===== src/rtl/interrupt_arbiter_pkg.sv =====
// Shared definitions for the interrupt arbiter: FSM states and index encoding.
package interrupt_arbiter_pkg;

  localparam int INDEX_W = 4;
  localparam logic [INDEX_W-1:0] RESERVED_INDEX = '0;

  typedef enum logic [1:0] {
    IDLE    = 2'd0,
    REQ     = 2'd1,
    SERVICE = 2'd2
  } arbState_t;

endpackage


===== src/rtl/irq_sync_edge.sv =====
// Synchronises one asynchronous interrupt line and emits a one-cycle pulse on its rising edge.
module irq_sync_edge #(
  parameter int SYNC_STAGES = 2
) (
  input  logic clk,
  input  logic rst,
  input  logic irqRaw,
  output logic risePulse
);

  logic [SYNC_STAGES-1:0] syncReg;
  logic                   prevReg;
  logic [SYNC_STAGES:0]   primed;

  // The primed shift keeps a line that is already high at reset release from
  // looking like a fresh edge while the synchroniser fills up.
  always_ff @(posedge clk) begin
    if (rst) begin
      syncReg <= '0;
      prevReg <= 1'b0;
      primed  <= '0;
    end else begin
      syncReg <= {syncReg[SYNC_STAGES-2:0], irqRaw};
      prevReg <= syncReg[SYNC_STAGES-1];
      primed  <= {primed[SYNC_STAGES-1:0], 1'b1};
    end
  end

  assign risePulse = syncReg[SYNC_STAGES-1] & ~prevReg & primed[SYNC_STAGES];

endmodule


===== src/rtl/interrupt_arbiter.sv =====
// Masks and prioritises external and software interrupts, presenting one at a time
// to the CPU interrupt unit and blocking further requests until eret.
module interrupt_arbiter
  import interrupt_arbiter_pkg::*;
#(
  parameter int NUM_SRC     = 4,
  parameter int SYNC_STAGES = 2,
  parameter int BASE_INDEX  = 1
) (
  input  logic               clk,
  input  logic               rst,
  input  logic [NUM_SRC-1:0] irqIn,
  input  logic               softReq,
  input  logic [3:0]         softIndex,
  input  logic               maskWe,
  input  logic [NUM_SRC-1:0] maskIn,
  input  logic               ack,
  input  logic               eret,
  output logic               interruptSignal,
  output logic [3:0]         interruptIndex,
  output logic [NUM_SRC-1:0] pending,
  output logic               inService
);

  logic [NUM_SRC-1:0] risePulses;
  logic [NUM_SRC-1:0] pendingReg, maskReg, reqVec;
  logic               softPending;
  logic [INDEX_W-1:0] softIndexReg;

  arbState_t          state, nextState;
  logic               sigReg, nextSig, inServiceReg, nextInService;
  logic               latched, nextLatched, winSoft, nextWinSoft;
  logic [INDEX_W-1:0] indexReg, nextIndex, winIndex, nextWinIndex;
  logic [NUM_SRC-1:0] winOneHot, nextWinOneHot;
  logic [NUM_SRC-1:0] clrPending;
  logic               clrSoft;

  logic               anyReq, candSoft;
  logic [INDEX_W-1:0] candIndex;
  logic [NUM_SRC-1:0] candOneHot;

  for (genvar g = 0; g < NUM_SRC; g++) begin : gSrc
    irq_sync_edge #(.SYNC_STAGES(SYNC_STAGES)) uSync (
      .clk       (clk),
      .rst       (rst),
      .irqRaw    (irqIn[g]),
      .risePulse (risePulses[g])
    );
  end

  // Software request beats everything; otherwise the lowest enabled source wins.
  assign reqVec = pendingReg & maskReg;
  assign anyReq = softPending | (|reqVec);

  always_comb begin
    candSoft   = softPending;
    candIndex  = softIndexReg;
    candOneHot = '0;
    if (!softPending) begin
      candIndex = RESERVED_INDEX;
      for (int i = NUM_SRC - 1; i >= 0; i--) begin
        if (reqVec[i]) begin
          candIndex  = INDEX_W'(BASE_INDEX + i);
          candOneHot = NUM_SRC'(1) << i;
        end
      end
    end
  end

  // IDLE spends one edge committing the winner, the next raising the request.
  always_comb begin
    nextState     = state;
    nextSig       = sigReg;
    nextIndex     = indexReg;
    nextInService = inServiceReg;
    nextLatched   = latched;
    nextWinSoft   = winSoft;
    nextWinIndex  = winIndex;
    nextWinOneHot = winOneHot;
    clrPending    = '0;
    clrSoft       = 1'b0;
    case (state)
      IDLE: begin
        if (latched) begin
          nextState   = REQ;
          nextSig     = 1'b0;
          nextIndex   = winIndex;
          nextLatched = 1'b0;
        end else if (anyReq) begin
          nextLatched   = 1'b1;
          nextWinSoft   = candSoft;
          nextWinIndex  = candIndex;
          nextWinOneHot = candOneHot;
        end
      end
      REQ: begin
        if (ack) begin
          clrSoft       = winSoft;
          clrPending    = winSoft ? '0 : winOneHot;
          nextSig       = 1'b1;
          nextInService = 1'b1;
          nextState     = SERVICE;
        end
      end
      SERVICE: begin
        if (!eret) begin
          nextInService = 1'b0;
          nextState     = IDLE;
        end
      end
      default: nextState = IDLE;
    endcase
  end

  always_ff @(posedge clk) begin
    if (rst) begin
      state        <= IDLE;
      sigReg       <= 1'b1;
      indexReg     <= RESERVED_INDEX;
      inServiceReg <= 1'b0;
      latched      <= 1'b0;
      winSoft      <= 1'b0;
      winIndex     <= RESERVED_INDEX;
      winOneHot    <= '0;
    end else begin
      state        <= nextState;
      sigReg       <= nextSig;
      indexReg     <= nextIndex;
      inServiceReg <= nextInService;
      latched      <= nextLatched;
      winSoft      <= nextWinSoft;
      winIndex     <= nextWinIndex;
      winOneHot    <= nextWinOneHot;
    end
  end

  // A fresh edge in the same cycle as its clear keeps the pending bit set.
  always_ff @(posedge clk) begin
    if (rst) begin
      pendingReg   <= '0;
      maskReg      <= '0;
      softPending  <= 1'b0;
      softIndexReg <= RESERVED_INDEX;
    end else begin
      pendingReg <= (pendingReg & ~clrPending) | risePulses;
      if (maskWe) maskReg <= maskIn;
      if (clrSoft) begin
        softPending <= 1'b0;
      end else if (softReq && !softPending) begin
        softPending  <= 1'b1;
        softIndexReg <= softIndex;
      end
    end
  end

  assign interruptSignal = sigReg;
  assign interruptIndex  = indexReg;
  assign pending         = pendingReg;
  assign inService       = inServiceReg;

endmodule


===== config.mk =====
export PLATFORM = asap7
export DESIGN_NAME = interrupt_arbiter
export DESIGN_NICKNAME = d
export VERILOG_FILES = /design/src/rtl/interrupt_arbiter_pkg.sv /design/src/rtl/irq_sync_edge.sv /design/src/rtl/interrupt_arbiter.sv
export SDC_FILE = /design/constraint.sdc
export NUM_CORES = 1
export LEC_CHECK = 0
export ABC_CLOCK_PERIOD_IN_PS = 170
export BUFFER_PORTS_ARGS = -buffer_cell BUFx2_ASAP7_75t_R
export CORE_MARGIN = 1
export CORE_UTILIZATION = 35
export CORNER = BC
export CTS_CLUSTER_DIAMETER = 50
export CTS_CLUSTER_SIZE = 10
export DETAILED_ROUTE_END_ITERATION = 10
export PLACE_DENSITY = 0.56
export REMOVE_ABC_BUFFERS = 1
export SLEW_MARGIN = 20
export SYNTH_ARGS = -nofsm -noshare
export SYNTH_HDL_FRONTEND = slang
export SYNTH_SLANG_ARGS = --single-unit

===== constraint.sdc =====
# times in ps, capacitances in fF
create_clock -name clk -period 170 [get_ports clk]
set_input_delay 17 -clock clk [delete_from_list [all_inputs] [get_ports clk]]
set_output_delay 17 -clock clk [all_outputs]
set_load 5 [all_outputs]

* After elaboration in Yosys (flattened, before gate mapping)
Cells that the tools add are included.
** Storage, ports and cells
- Flip-flop bits (word level) :: 55
- Latch bits :: 0
- RAM bits :: 0
- Bits in read-only memories :: 0
- Output and inout bits :: 10
- Logic and storage cells :: 95
- Memories :: 0
** Operators by class
- $add $sub $neg :: 0
- Multiply operators :: 0
- Div/mod/pow operators :: 0
- $lt $le $gt $ge :: 0
- Equal/unequal tests :: 5
- Shift-type cells :: 0
- Mux-type cells :: 30
- Bitwise operators :: 19
- Reductions and logical operators :: 13
** Operators by type and width (number)
- two-way mux 4 bit :: 12
- AND reduction 3 bit :: 4
- two-way mux 1 bit :: 11
- AND 1 bit :: 8
- AND 4 bit :: 2
- two-way mux 2 bit :: 3
- inequality test 2 bit (second input constant) :: 3
- NOT 1 bit :: 6
- case mux 2 bit (3 select lines) :: 1
- NOT 4 bit :: 1
- OR 4 bit :: 1
- case mux 1 bit (2 select lines) :: 2
- AND reduction 2 bit :: 2
- nonzero test 2 bit :: 2
- OR reduction 4 bit :: 1
- two-way mux 3 bit :: 1
- equality test 2 x 1 -> 1 bit (second input constant) :: 1
- equality test 2 bit (second input constant) :: 1
- zero test 2 bit :: 1
- OR reduction 2 bit :: 1
- logical AND 1 bit :: 1
- zero test 1 bit :: 1
- OR 1 bit :: 1

* Depth between registers and ports, before layout
Gate-level depths: netlist of run 1.
- Word-level depth :: 6
- Mapped depth :: 6
- Depth with buffers taken out :: 4

* Modules after synthesis
Synthesis of run 1 repeated with hierarchy kept, for this count alone.
** Unflattened totals
- Cell total of the unflattened synthesis :: 208
- Area total of the unflattened synthesis :: 30.297 µm²
** By module, submodules not included
- interrupt_arbiter :: instances 1, cells an instance 148, area each 20.266 µm²
- irq_sync_edge :: instances 4, cells an instance 15, area each 2.508 µm²

* Worst setup path after synthesis of run 1
No wires, ideal clock.
- Path kind :: flip-flop to flip-flop
- Start :: register softPending (netlist: candSoft)
- End :: register winOneHot[1]
- Library setup time :: 15.0 ps
- Data arrival time :: 140.0 ps
- Setup slack :: 15.0 ps
- Stages on the path, launching flop included :: 7
- Period minus slack after synthesis :: 155.0 ps
- Cells stage by stage :: DFFHQNx1 BUFx6f OA21x2 AO31x2 BUFx6f AO21x1 AND2x2
** On the way
- Cells in the longest elaborated chain, start to end :: 2
- Elaborated cells between the ends (all ways) :: 3
- Classes of those cells :: 1 x mux; 1 x bitwise; 1 x reduce/logical
** RTL lines
- start, declared :: RTL line interrupt_arbiter.sv:27 : logic softPending;
- start signal, assigned :: RTL line interrupt_arbiter.sv:142 : softPending <= 1'b0;
- start signal, assigned :: RTL line interrupt_arbiter.sv:148 : softPending <= 1'b0;
- start signal, assigned :: RTL line interrupt_arbiter.sv:150 : softPending <= 1'b1;
- OR 1 bit :: RTL line interrupt_arbiter.sv:53 : assign anyReq = softPending | (|reqVec);
- AND reduction 3 bit (no line)
- end signal, assigned :: RTL line interrupt_arbiter.sv:133 : winOneHot <= nextWinOneHot;
- end, declared :: RTL line interrupt_arbiter.sv:34 : logic [NUM_SRC-1:0] winOneHot, nextWinOneHot;
Several ways; a longest one is shown, not always the timed one.
A chain may end at the register's enable or synchronous reset.

* Worst setup path after layout of run 1
- Start :: register state[0]
- End :: register winOneHot[0]
** On the way
- Cells in the longest elaborated chain, start to end :: 2
** RTL lines
- start, declared :: RTL line interrupt_arbiter.sv:30 : arbState_t state, nextState;
- start signal, assigned :: RTL line interrupt_arbiter.sv:126 : state <= nextState;
- zero test 2 bit :: RTL line interrupt_arbiter.sv:82 : case (state)
- AND reduction 3 bit (no line)
No other way between the ends.

==> qor.txt, run 1 <==
master of the slowest instance on the critical path: DFFHQNx1
synthesized area divided by synthesized cell count: 0.141 µm²
Antenna Violating Nets Remaining: 0
maximum number of pins on one net before global-route repair: 24
share of the synthesized area in the top cell type: 50.7%
core region area: 72.3 µm²
number of pins exceeding their max-slew limit in the final report: 0
number of fill cells in the layout: 398
IO Pins: 28
setup fix buffers added after clock tree synthesis: 0
count of port buffers added during placement: 27
Detailed Routing Iterations Pass 1: 2
area grow syn2layout: 22.4%
area leader, netlist: DFFHQNx1
fraction of synthesis flops using an asynchronous set or reset pin: 0%
clock tree from TritonCTS: done
initial cell density of the core: 36.6%
Skew-Pair Late Insertion Delay: 41 ps
required arrival time at the worst endpoint: 198 ps
share of cells above drive strength 1: 42.6%
number of library cell types mapped by synthesis: 25
y dimension of the die: 10.7 µm
chain of cells forming the critical path: NAND3x2 > AO31x2 > OR4x2 > AOI21x1
drt wl/cell: 1.35 µm
worst min-delay path class: in2reg
setup TNS after final layout: 0 ps
hold path startpoint: maskIn[1]
Overall Global Routing Usage: 4.87%
setup-violating endpoint count in the final report: 0
clock tree root buffer cell: BUFx2
RSZ-0062 raised after global routing: no
cts bufs inserted: 5
vias in the first global route: 1,625
Power Total: 0.792 mW
final worst-path cycle share: 95.3%
time the worst path needs with I/O delays and setup: 162 ps
number of violations of the max-capacitance limit: 0
power density relative to cell area: 24,400 nW/µm²
top flip-flop cell by instance count after synthesis: DFFHQNx1
Synth Register Bits: 46
run status: complete, no violations
via density per instance: 5.45
Final nets: 259
worst-path fanout max: 13
number of placement rows: 31
crit end category: flop
worst setup slack after layout: 7.96 ps
most area-consuming cells after synthesis: DFFHQNx1 51%, OA211x2 7.5%, NAND2x1 6.6%
count of placed standard cells including taps: 278
Clock Sinks: 46
worst slew margin relative to its limit: 78.5%
slew at the pin closest to its max-slew limit: 68.9 ps
estimated wirelength of the detail-placed design: 311 µm
end of the worst register-to-register path: winOneHot[0]
x dimension of the die: 10.7 µm
Syn. warnings: 1
critical register-to-register path startpoint: state[0]
netlist area before placement: 26.5 µm²
number of buffers on the longest clock path: 2
Leakage Power: 19.0 nW
global-route wire length before repair: 706 µm
Vias: 1,656
number of non-filler instances in the completed layout: 304
crit path kind: reg2reg
CP max stage delay: 62 ps
sort of element at the start of the critical path: flop
arrival time of data at the critical path endpoint: 190 ps
final design area excluding fillers: 32.4 µm²
ranking of synthesized cells by instance count: 46 x DFFHQNx1, 29 x INVx1, 20 x NAND2x1, 17 x OA211x2, 13 x NOR2x1
maximum clock frequency: 6.17 GHz
placed instance area: 30.4 µm²
number of H-tree branching levels: 2
total wirelength of the detailed-routed design: 410 µm
Gate Count Post-Synth: 188
DRT iter0 DRCs: 45
final standard cell utilization of the core: 44.8%
largest clock skew in the final design: 3.91 ps
flop2flop setup slack: 8 ps
global placement routability congestion: 0.490
Final Hold Slack: 4.59 ps
sequential element share of the synthesized area: 50.7%
number of antenna diodes: 0
pre-CTS setup slack: 4.25 ps
clk slew on worst S/H paths: 32 ps
die outline area: 114 µm²
number of cells on the worst reg-to-reg path: 4
worst hold path stage count: 3
sink of the worst hold path: maskReg[1]
cell with the most instances after synthesis: DFFHQNx1
GRT overflow: 0
Max VDD drop: 5290 µV
final routed DRC violation total: 0
hold violation total from the final report: 0
[sequential cells by signal, summed over array words and instances (netlist names)]
signal              cells
latched                 1
winOneHot               4
state                   2
gSrc.uSync.prevReg      4
winSoft                 1
winIndex                4
maskReg                 4
gSrc.uSync.syncReg      8
candSoft                1
inService               1
gSrc.uSync.primed       3
interruptSignal         1
interruptIndex          4
softIndexReg            4
pending                 4
[worst max path at each step]
stage / from / endpoint
floorplan: candSoft / winOneHot[0]
global placement: state[1] / winOneHot[1]
detailed placement: state[1] / winOneHot[1]
CTS: state[1] / winOneHot[1]
global route: state[0] / winOneHot[0]
finish: state[0] / winOneHot[0]
[layer usage]
metal | GRT usage, % | up-vias | wire length [µm]
M1 | - | 719 | -
M2 | 11.5 | 877 | 198
M3 | 8.73 | 41 | 173
M4 | 1.77 | 19 | 22
M5 | 1.91 | 0 | 17
M6 | 0 | 0 | 0
M7 | 0 | - | 0
[cell usage in the layout (no fill, tap or decap), drive strengths merged]
cell     n
NAND2   20
NAND3    1
AOI221   1
OR3      7
OR2      1
AO21     7
OAI21    2
OA21     6
OA211   17
AOI211   2
INV     30
AND3     5
DFFHQN  46
AOI21    8
BUF     63
OR4      1
AO31     2
AOI22    1
NOR2    13
AND2     7
OA22     1
AO221    1
[final cells by class]
| class | count | area, µm² | share of cell area [%] |
|---|---|---|---|
| Clock inverter | 1 | 0.102 | 0.315 |
| Multi-Input combinational cell | 103 | 10.9 | 33.6 |
| Inverter | 29 | 1.27 | 3.91 |
| Clock buffer | 7 | 0.598 | 1.84 |
| Sequential cell | 46 | 13.4 | 41.4 |
| Timing Repair Buffer | 56 | 4.30 | 13.3 |
| Tap cell | 62 | 1.81 | 5.58 |
[power breakdown]
group,total (mW),leakage [nW],internal [mW],switching (mW)
clock,0.211,0.473,0.0738,0.137
sequential,0.454,7.47,0.436,0.0179
combinational,0.127,11.1,0.0623,0.0647
[timing repair]
item | in CTS | in global routing
hold buffers | 17 | 1
gates resized for setup | 0 | 1
endpoints found under the hold margin | 13 | 1
setup endpoints to repair | 0 | 1
[logic make-up (layout without fill, tap and decap cells)]
family | after synthesis | after routing | share of synthesized area (%)
simple gates | 55 | 55 | 19.2
compound gates | 48 | 48 | 22.0
flops | 46 | 46 | 50.7
buf+inv | 39 | 93 | 8.15
[worst max-delay path, delay by kind of cell (launching register included)]
kind / cells / cell delay (ps)
AOI/OAI and AO/OA: 2 / 41
and+or+nand+nor: 2 / 46
DFF: 1 / 62
Note: power is estimated with default switching activity, not from simulation.
==> run 2, diff against run 1 <==
- PLACE_DENSITY: 0.56 -> 0.55
- RECOVER_POWER: unset -> 25
- SYNTH_HIERARCHICAL: unset -> 1
- SYNTH_MINIMUM_KEEP_SIZE: unset -> 0
==> run 2 against run 1 <==
  * Flip-flop and latch count rose by 9
  * Global-route usage fell by 0.090 points
  * Critical path type unchanged
  * Area after synthesis rose by 14%
  * Design area rose by 15%
  * Non-clock buffer count rose by 10
  * Clock power rose by 12%
  * Synthesized cell count rose by 11%
  * Clock skew rose by 2.1 ps
  * Count of clock-buffer cells in the layout fell by 2
  * Die area rose by 12%
  * Largest power group unchanged
  * First-iteration DRC count fell by 29%
  * Routed wire length rose by 14%
==> qor.txt, run 2 <==
commonest cells after routing, fill and taps aside: 62 x BUFx2, 53 x DFFHQNx1, 29 x INVx1 (was 50 x BUFx2, 45 x DFFHQNx1, 29 x INVx1)
worst slew margin relative to its limit: 54.7% (was 78.5%)
x dimension of the die: 11.3 µm (was 10.7 µm)
time the worst path needs with I/O delays and setup: 163 ps (was 162 ps)
largest registers: gSrc.uSync/primed: 12 flops, gSrc.uSync/syncReg: 8 flops
die outline area: 128 µm² (was 114 µm²)
Final nets: 291 (was 259)
global-route wire length before repair: 770 µm (was 706 µm)
most area-consuming cells after synthesis: DFFHQNx1 53%, NAND2x1 6.6%, OA211x2 6.5% (was DFFHQNx1 51%, OA211x2 7.5%, NAND2x1 6.6%)
maximum clock frequency: 6.12 GHz (was 6.17 GHz)
M4 demand-to-capacity share in global routing: 1.97% (was 1.77%)
ranking of synthesized cells by instance count: 55 x DFFHQNx1, 29 x INVx1, 23 x NAND2x1, 19 x NOR2x1, 17 x OA211x2 (was 46 x DFFHQNx1, 29 x INVx1, 20 x NAND2x1, 17 x OA211x2, 13 x NOR2x1)
Detailed Routing Iterations Pass 1: 2 (unchanged)
global placement routability congestion: 0.562 (was 0.490)
Vias: 1,834 (was 1,656)
maximum number of pins on one net before global-route repair: 31 (was 24)
Antenna Violating Nets Remaining: 0 (unchanged)
required arrival time at the worst endpoint: 203 ps (was 198 ps)
most used routing layer in global routing: M3 (was M2)
power density relative to cell area: 24,500 nW/µm² (was 24,400 nW/µm²)
crit end category: flop (unchanged)
Overall Global Routing Usage: 4.77% (was 4.87%)
hold violation total from the final report: 0 (unchanged)
total wirelength of the detailed-routed design: 468 µm (was 410 µm)
run status: complete, no violations (unchanged)
sequential element share of the synthesized area: 52.9% (was 50.7%)
max FFs per register: 12 (was 8)
area grow syn2layout: 23.5% (was 22.4%)
number of pins exceeding their max-slew limit in the final report: 0 (unchanged)
top flip-flop cell by instance count after synthesis: DFFHQNx1 (unchanged)
worst min-delay path class: in2reg (unchanged)
grt M3 use: 10.2% (was 8.73%)
Gate Count Post-Synth: 208 (was 188)
critical register-to-register path startpoint: pending[2] (was state[0])
setup-violating endpoint count in the final report: 0 (unchanged)
most flop-heavy register: gSrc.uSync/primed (was gSrc.uSync.syncReg)
y dimension of the die: 11.3 µm (was 10.7 µm)
crit path kind: reg2reg (unchanged)
final worst-path cycle share: 96.1% (was 95.3%)
netlist area before placement: 30.3 µm² (was 26.5 µm²)
slew at the pin closest to its max-slew limit: 145 ps (was 68.9 ps)
number of buffers on the longest clock path: 2 (unchanged)
sort of element at the start of the critical path: flop (unchanged)
count of port buffers added during placement: 27 (unchanged)
final design area excluding fillers: 37.4 µm² (was 32.4 µm²)
hold path startpoint: irqIn[1] (was maskIn[1])
RSZ-0062 raised after global routing: no (unchanged)
clock tree from TritonCTS: done (unchanged)
GRT overflow: 0 (unchanged)
synthesized area divided by synthesized cell count: 0.146 µm² (was 0.141 µm²)
Syn. warnings: 36 (was 1)
M2 track demand over resource in global routing: 9.70% (was 11.5%)
clock tree root buffer cell: BUFx2 (unchanged)
Max VDD drop: 6240 µV (was 5290 µV)
share of the synthesized area in the top cell type: 52.9% (was 50.7%)
clk slew on worst S/H paths: 41 ps (was 32 ps)
core region area: 84.8 µm² (was 72.3 µm²)
cts bufs inserted: 5 (unchanged)
number of antenna diodes: 0 (unchanged)
setup TNS after final layout: 0 ps (unchanged)
arrival time of data at the critical path endpoint: 197 ps (was 190 ps)
final routed DRC violation total: 0 (unchanged)
largest clock skew in the final design: 6.02 ps (was 3.91 ps)
Clock Sinks: 55 (was 46)
worst-path fanout max: 13 (unchanged)
setup fix buffers added after clock tree synthesis: 0 (unchanged)
number of placement rows: 34 (was 31)
via density per instance: 5.36 (was 5.45)
Worst Setup SP: pending[2] (was state[0])
drt wl/cell: 1.37 µm (was 1.35 µm)
fraction of synthesis flops using an asynchronous set or reset pin: 0% (unchanged)
estimated wirelength of the detail-placed design: 339 µm (was 311 µm)
Synth Register Bits: 55 (was 46)
number of violations of the max-capacitance limit: 0 (unchanged)
cell with the most instances after synthesis: DFFHQNx1 (unchanged)
area leader, netlist: DFFHQNx1 (unchanged)
vias in the first global route: 1,812 (was 1,625)
initial cell density of the core: 35.7% (was 36.6%)
most frequent standard cell in the layout excluding fill and tap cells: BUFx2 (unchanged)
DRT iter0 DRCs: 32 (was 45)
placed instance area: 34.5 µm² (was 30.4 µm²)
number of H-tree branching levels: 2 (unchanged)
number of library cell types mapped by synthesis: 28 (was 25)
Leakage Power: 21.6 nW (was 19.0 nW)
share of cells above drive strength 1: 44.5% (was 42.6%)
Skew-Pair Late Insertion Delay: 46 ps (was 41 ps)
IO Pins: 28 (unchanged)
run 2: cell count changes in the layout (fill, tap and decap cells not counted), moves of 2 or more:
cell      previous run  this run
BUFx3               10         8
BUFx2               50        62
BUFx4f               2         0
NAND2x1             20        23
OA21x2               6        10
AOI21x1              8         5
DFFHQNx1            45        53
NOR2x1              13        19
INVx4                0         4
AND3x1               5         7
AO21x1               7         4
run 2: per-stage QoR:
stage / cells / hold WS [ps] / power, mW / utilization, % / setup WS (ps)
5_1_grt: 342 / 0.657 / 0.946 / 44.2 / 0.517
3_5_place_dp: 305 / 30.3 / 0.685 / 40.7 / 8.80
4_1_cts: 333 / 0.211 / 0.919 / 43.7 / 1.86
3_3_place_gp: 305 / 30.0 / 0.685 / 40.7 / 10.9
6_report: 342 / 2.60 / 0.918 / 44.2 / 6.68
2_1_floorplan: 200 / 10.8 / 0.642 / - / 9.57
run 2: cell families (layout without fill, tap and decap cells):
family          after synthesis  after routing  synth area share [%]
compound gates               46             46                  18.4
simple gates                 66             66                  20.8
flops                        55             55                  52.9
buf+inv                      41            107                  7.84
run 2: per-layer routing:
layer	wire length (µm)	vias to the layer above
M1	-	805
M2	198	940
M3	227	72
M4	31	17
M5	11	0
M6	0	0
M7	0	-
run 2: final cells by class:
class / count / area (µm²)
clock buffers: 5 / 0.365
clock inverters: 3 / 0.744
fillers: 431 / 47.3
inverters: 33 / 1.62
multi-input cells: 112 / 11.6
flip-flops and latches: 55 / 16.1
well taps: 68 / 1.98
repair buffers: 66 / 5.00
run 2: path summary, 6_finish.rpt:
check                        endpoint  slack, ps  depth (start not counted)
max                      winOneHot[0]          7                          4
min          gSrc[1].uSync/syncReg[0]          3                          4
max reg2reg              winOneHot[0]          7                          4
min reg2reg  gSrc[0].uSync/syncReg[1]         29                          1
run 2: report_power, final:
group	switching, mW	total (mW)	internal, mW
clock	0.177	0.237	0.0597
sequential	0.0191	0.537	0.518
combinational	0.0722	0.144	0.0722
total	0.268	0.918	0.650
run 2: what timing repair did:
action / CTS / global route
hold endpoints to repair: 16 / 9
hold buffers: 20 / 9
resized for setup: 0 / 2
endpoints found under the setup margin: 0 / 1
run 2: critical path, cell delays in order (launching register included):
cell      delay, ps
DFFHQNx1         48
OA22x2           25
AO31x2           31
OR4x2            36
AOI21x1           9
==> run 3, diff against run 2 <==
- CORE_MARGIN: 1 -> unset
- SETUP_SLACK_MARGIN: unset -> 10.0
==> run 3 against run 2 <==
  * Die area is the same
  * Critical path depth is the same
  * Global-route usage grew 0.057 points
  * Non-clock buffer count grew 13
  * Register-to-register slack gained 7 ps
  * Via count grew 1.9%
  * Clock skew shrank 0.11 ps
  * Count of clock-buffer cells in the layout is the same
  * Flip-flop and latch count is the same
  * Combinational power grew 12%
  * Core utilization grew 1.5 points
  * Critical endpoint is now winOneHot[1]
  * Largest cell class unchanged
==> qor.txt, run 3 (synthesis results as in run 2) <==
number of H-tree branching levels: 2 (unchanged)
most frequent standard cell in the layout excluding fill and tap cells: BUFx2 (unchanged)
final worst-path cycle share: 92.1% (was 96.1%)
Vias: 1,869 (was 1,834)
crit end category: flop (unchanged)
drt wl/cell: 1.34 µm (was 1.37 µm)
via density per instance: 5.26 (was 5.36)
clock tree from TritonCTS: done (unchanged)
crit-path leading delay family: flip-flops (was compound AO/OA/AOI/OAI gates)
Final nets: 304 (was 291)
GRT overflow: 0 (unchanged)
die outline area: 128 µm² (unchanged)
master of the slowest instance on the critical path: DFFHQNx2 (was DFFHQNx1)
crit path kind: reg2reg (unchanged)
largest clock skew in the final design: 5.90 ps (was 6.02 ps)
hold violation total from the final report: 0 (unchanged)
number of fill cells in the layout: 437 (was 431)
commonest cells after routing, fill and taps aside: 61 x BUFx2, 53 x DFFHQNx1, 29 x INVx1 (was 62 x BUFx2, 53 x DFFHQNx1, 29 x INVx1)
CP max stage delay: 58 ps (was 48 ps)
maximum number of pins on one net before global-route repair: 31 (unchanged)
RSZ-0062 raised after global routing: no (unchanged)
number of violations of the max-capacitance limit: 0 (unchanged)
Detailed Routing Iterations Pass 1: 3 (was 2)
x dimension of the die: 11.3 µm (unchanged)
most flop-heavy register: gSrc.uSync/primed (unchanged)
clk slew on worst S/H paths: 41 ps (about the same)
slew at the pin closest to its max-slew limit: 146 ps (was 145 ps)
placed instance area: 34.5 µm² (unchanged)
Max VDD drop: 7880 µV (was 6240 µV)
power density relative to cell area: 24,100 nW/µm² (was 24,500 nW/µm²)
setup-violating endpoint count in the final report: 0 (unchanged)
Skew-Pair Late Insertion Delay: 45 ps (was 46 ps)
final design area excluding fillers: 38.7 µm² (was 37.4 µm²)
Leakage Power: 23.4 nW (was 21.6 nW)
arrival time of data at the critical path endpoint: 192 ps (was 197 ps)
max FFs per register: 12 (unchanged)
grt M3 use: 10.4% (was 10.2%)
DRT iter0 DRCs: 39 (was 32)
number of buffers on the longest clock path: 2 (unchanged)
M2 track demand over resource in global routing: 9.79% (was 9.70%)
required arrival time at the worst endpoint: 205 ps (was 203 ps)
worst min-delay path class: in2reg (unchanged)
total wirelength of the detailed-routed design: 476 µm (was 468 µm)
vias in the first global route: 1,845 (was 1,812)
number of antenna diodes: 0 (unchanged)
share of cells above drive strength 1: 47.0% (was 44.5%)
Overall Global Routing Usage: 4.83% (was 4.77%)
y dimension of the die: 11.3 µm (unchanged)
run status: complete, no violations (unchanged)
clock tree root buffer cell: BUFx2 (unchanged)
count of port buffers added during placement: 27 (unchanged)
chain of cells forming the critical path: BUFx3 > AND3x1 > AND4x2 > AO21x1 (was OA22x2 > AO31x2 > OR4x2 > AOI21x1)
most used routing layer in global routing: M3 (unchanged)
Antenna Violating Nets Remaining: 0 (unchanged)
worst-path fanout max: 5 (was 13)
final routed DRC violation total: 0 (unchanged)
area grow syn2layout: 27.7% (was 23.5%)
IO Pins: 28 (unchanged)
estimated wirelength of the detail-placed design: 339 µm (unchanged)
Clock Sinks: 55 (unchanged)
time the worst path needs with I/O delays and setup: 157 ps (was 163 ps)
initial cell density of the core: 35.7% (unchanged)
M4 demand-to-capacity share in global routing: 1.97% (unchanged)
cts bufs inserted: 5 (unchanged)
number of pins exceeding their max-slew limit in the final report: 0 (unchanged)
Critical path buffers and inverters: 1 (was 0)
global-route wire length before repair: 779 µm (was 770 µm)
core region area: 84.8 µm² (unchanged)
number of placement rows: 34 (unchanged)
setup TNS after final layout: 0 ps (unchanged)
maximum clock frequency: 6.39 GHz (was 6.12 GHz)
largest registers: gSrc.uSync/primed: 12 flops, gSrc.uSync/syncReg: 8 flops (unchanged)
worst slew margin relative to its limit: 54.4% (was 54.7%)
sort of element at the start of the critical path: flop (unchanged)
global placement routability congestion: 0.562 (unchanged)
==> run 3: worst min-delay path, cell delays in order <==
cell and delay [ps]:
BUFx2 10, BUFx2 12, BUFx2 12, AND2x2 12
==> run 3: what timing repair did <==
item | CTS | global route
setup buffers | 6 | 7
endpoints found under the hold margin | 16 | 8
pin swaps | 0 | 1
hold buffers | 21 | 8
setup endpoints to repair | 3 | 3
gates resized for setup | 2 | 1
==> run 3: power by group <==
part / internal, mW / switching [mW] / total, mW
logic: 0.0845 / 0.0767 / 0.161
registers: 0.518 / 0.0174 / 0.535
clock network: 0.0598 / 0.176 / 0.236
==> run 3: cell type report <==
| cell class | count | area (µm²) | area share (%) |
|---|---|---|---|
| clock buffers | 5 | 0.365 | 0.942 |
| clock inverters | 3 | 0.744 | 1.92 |
| inverters | 33 | 1.62 | 4.18 |
| multi-input cells | 112 | 11.6 | 30.1 |
| flip-flops and latches | 55 | 16.1 | 41.5 |
| well taps | 68 | 1.98 | 5.12 |
| repair buffers | 79 | 6.27 | 16.2 |
==> run 3: path summary, 6_finish.rpt <==
check / startpoint / to / cells after the start / slack (ps)
worst max-delay path: state[1] / winOneHot[1] / 4 / 13
worst min-delay path: irqIn[1] / gSrc[1].uSync/syncReg[0] / 4 / 3
worst max register to register: state[1] / winOneHot[1] / 4 / 13
worst min register to register: gSrc[0].uSync/syncReg[0] / gSrc[0].uSync/syncReg[1] / 1 / 29
==> run 3: per-layer routing <==
| metal | vias to the layer above | share of wire, % | routed length (µm) |
|---|---|---|---|
| M1 | 831 | - | - |
| M2 | 959 | 42 | 199 |
| M3 | 62 | 49 | 235 |
| M4 | 17 | 6.1 | 29 |
| M5 | 0 | 2.3 | 11 |
| M6 | 0 | 0 | 0 |
| M7 | - | 0 | 0 |
==> run 3: through the flow <==
stage,setup slack [ps],power [mW],util [%],hold WS [ps],cells
floorplan,9.57,0.642,-,10.8,200
global placement,10.9,0.685,40.7,30.0,305
global route,10.4,0.961,45.6,0.750,355
finish,13.4,0.933,45.6,2.86,355
detailed placement,8.80,0.685,40.7,30.3,305
CTS,10.1,0.924,44.5,0.211,340
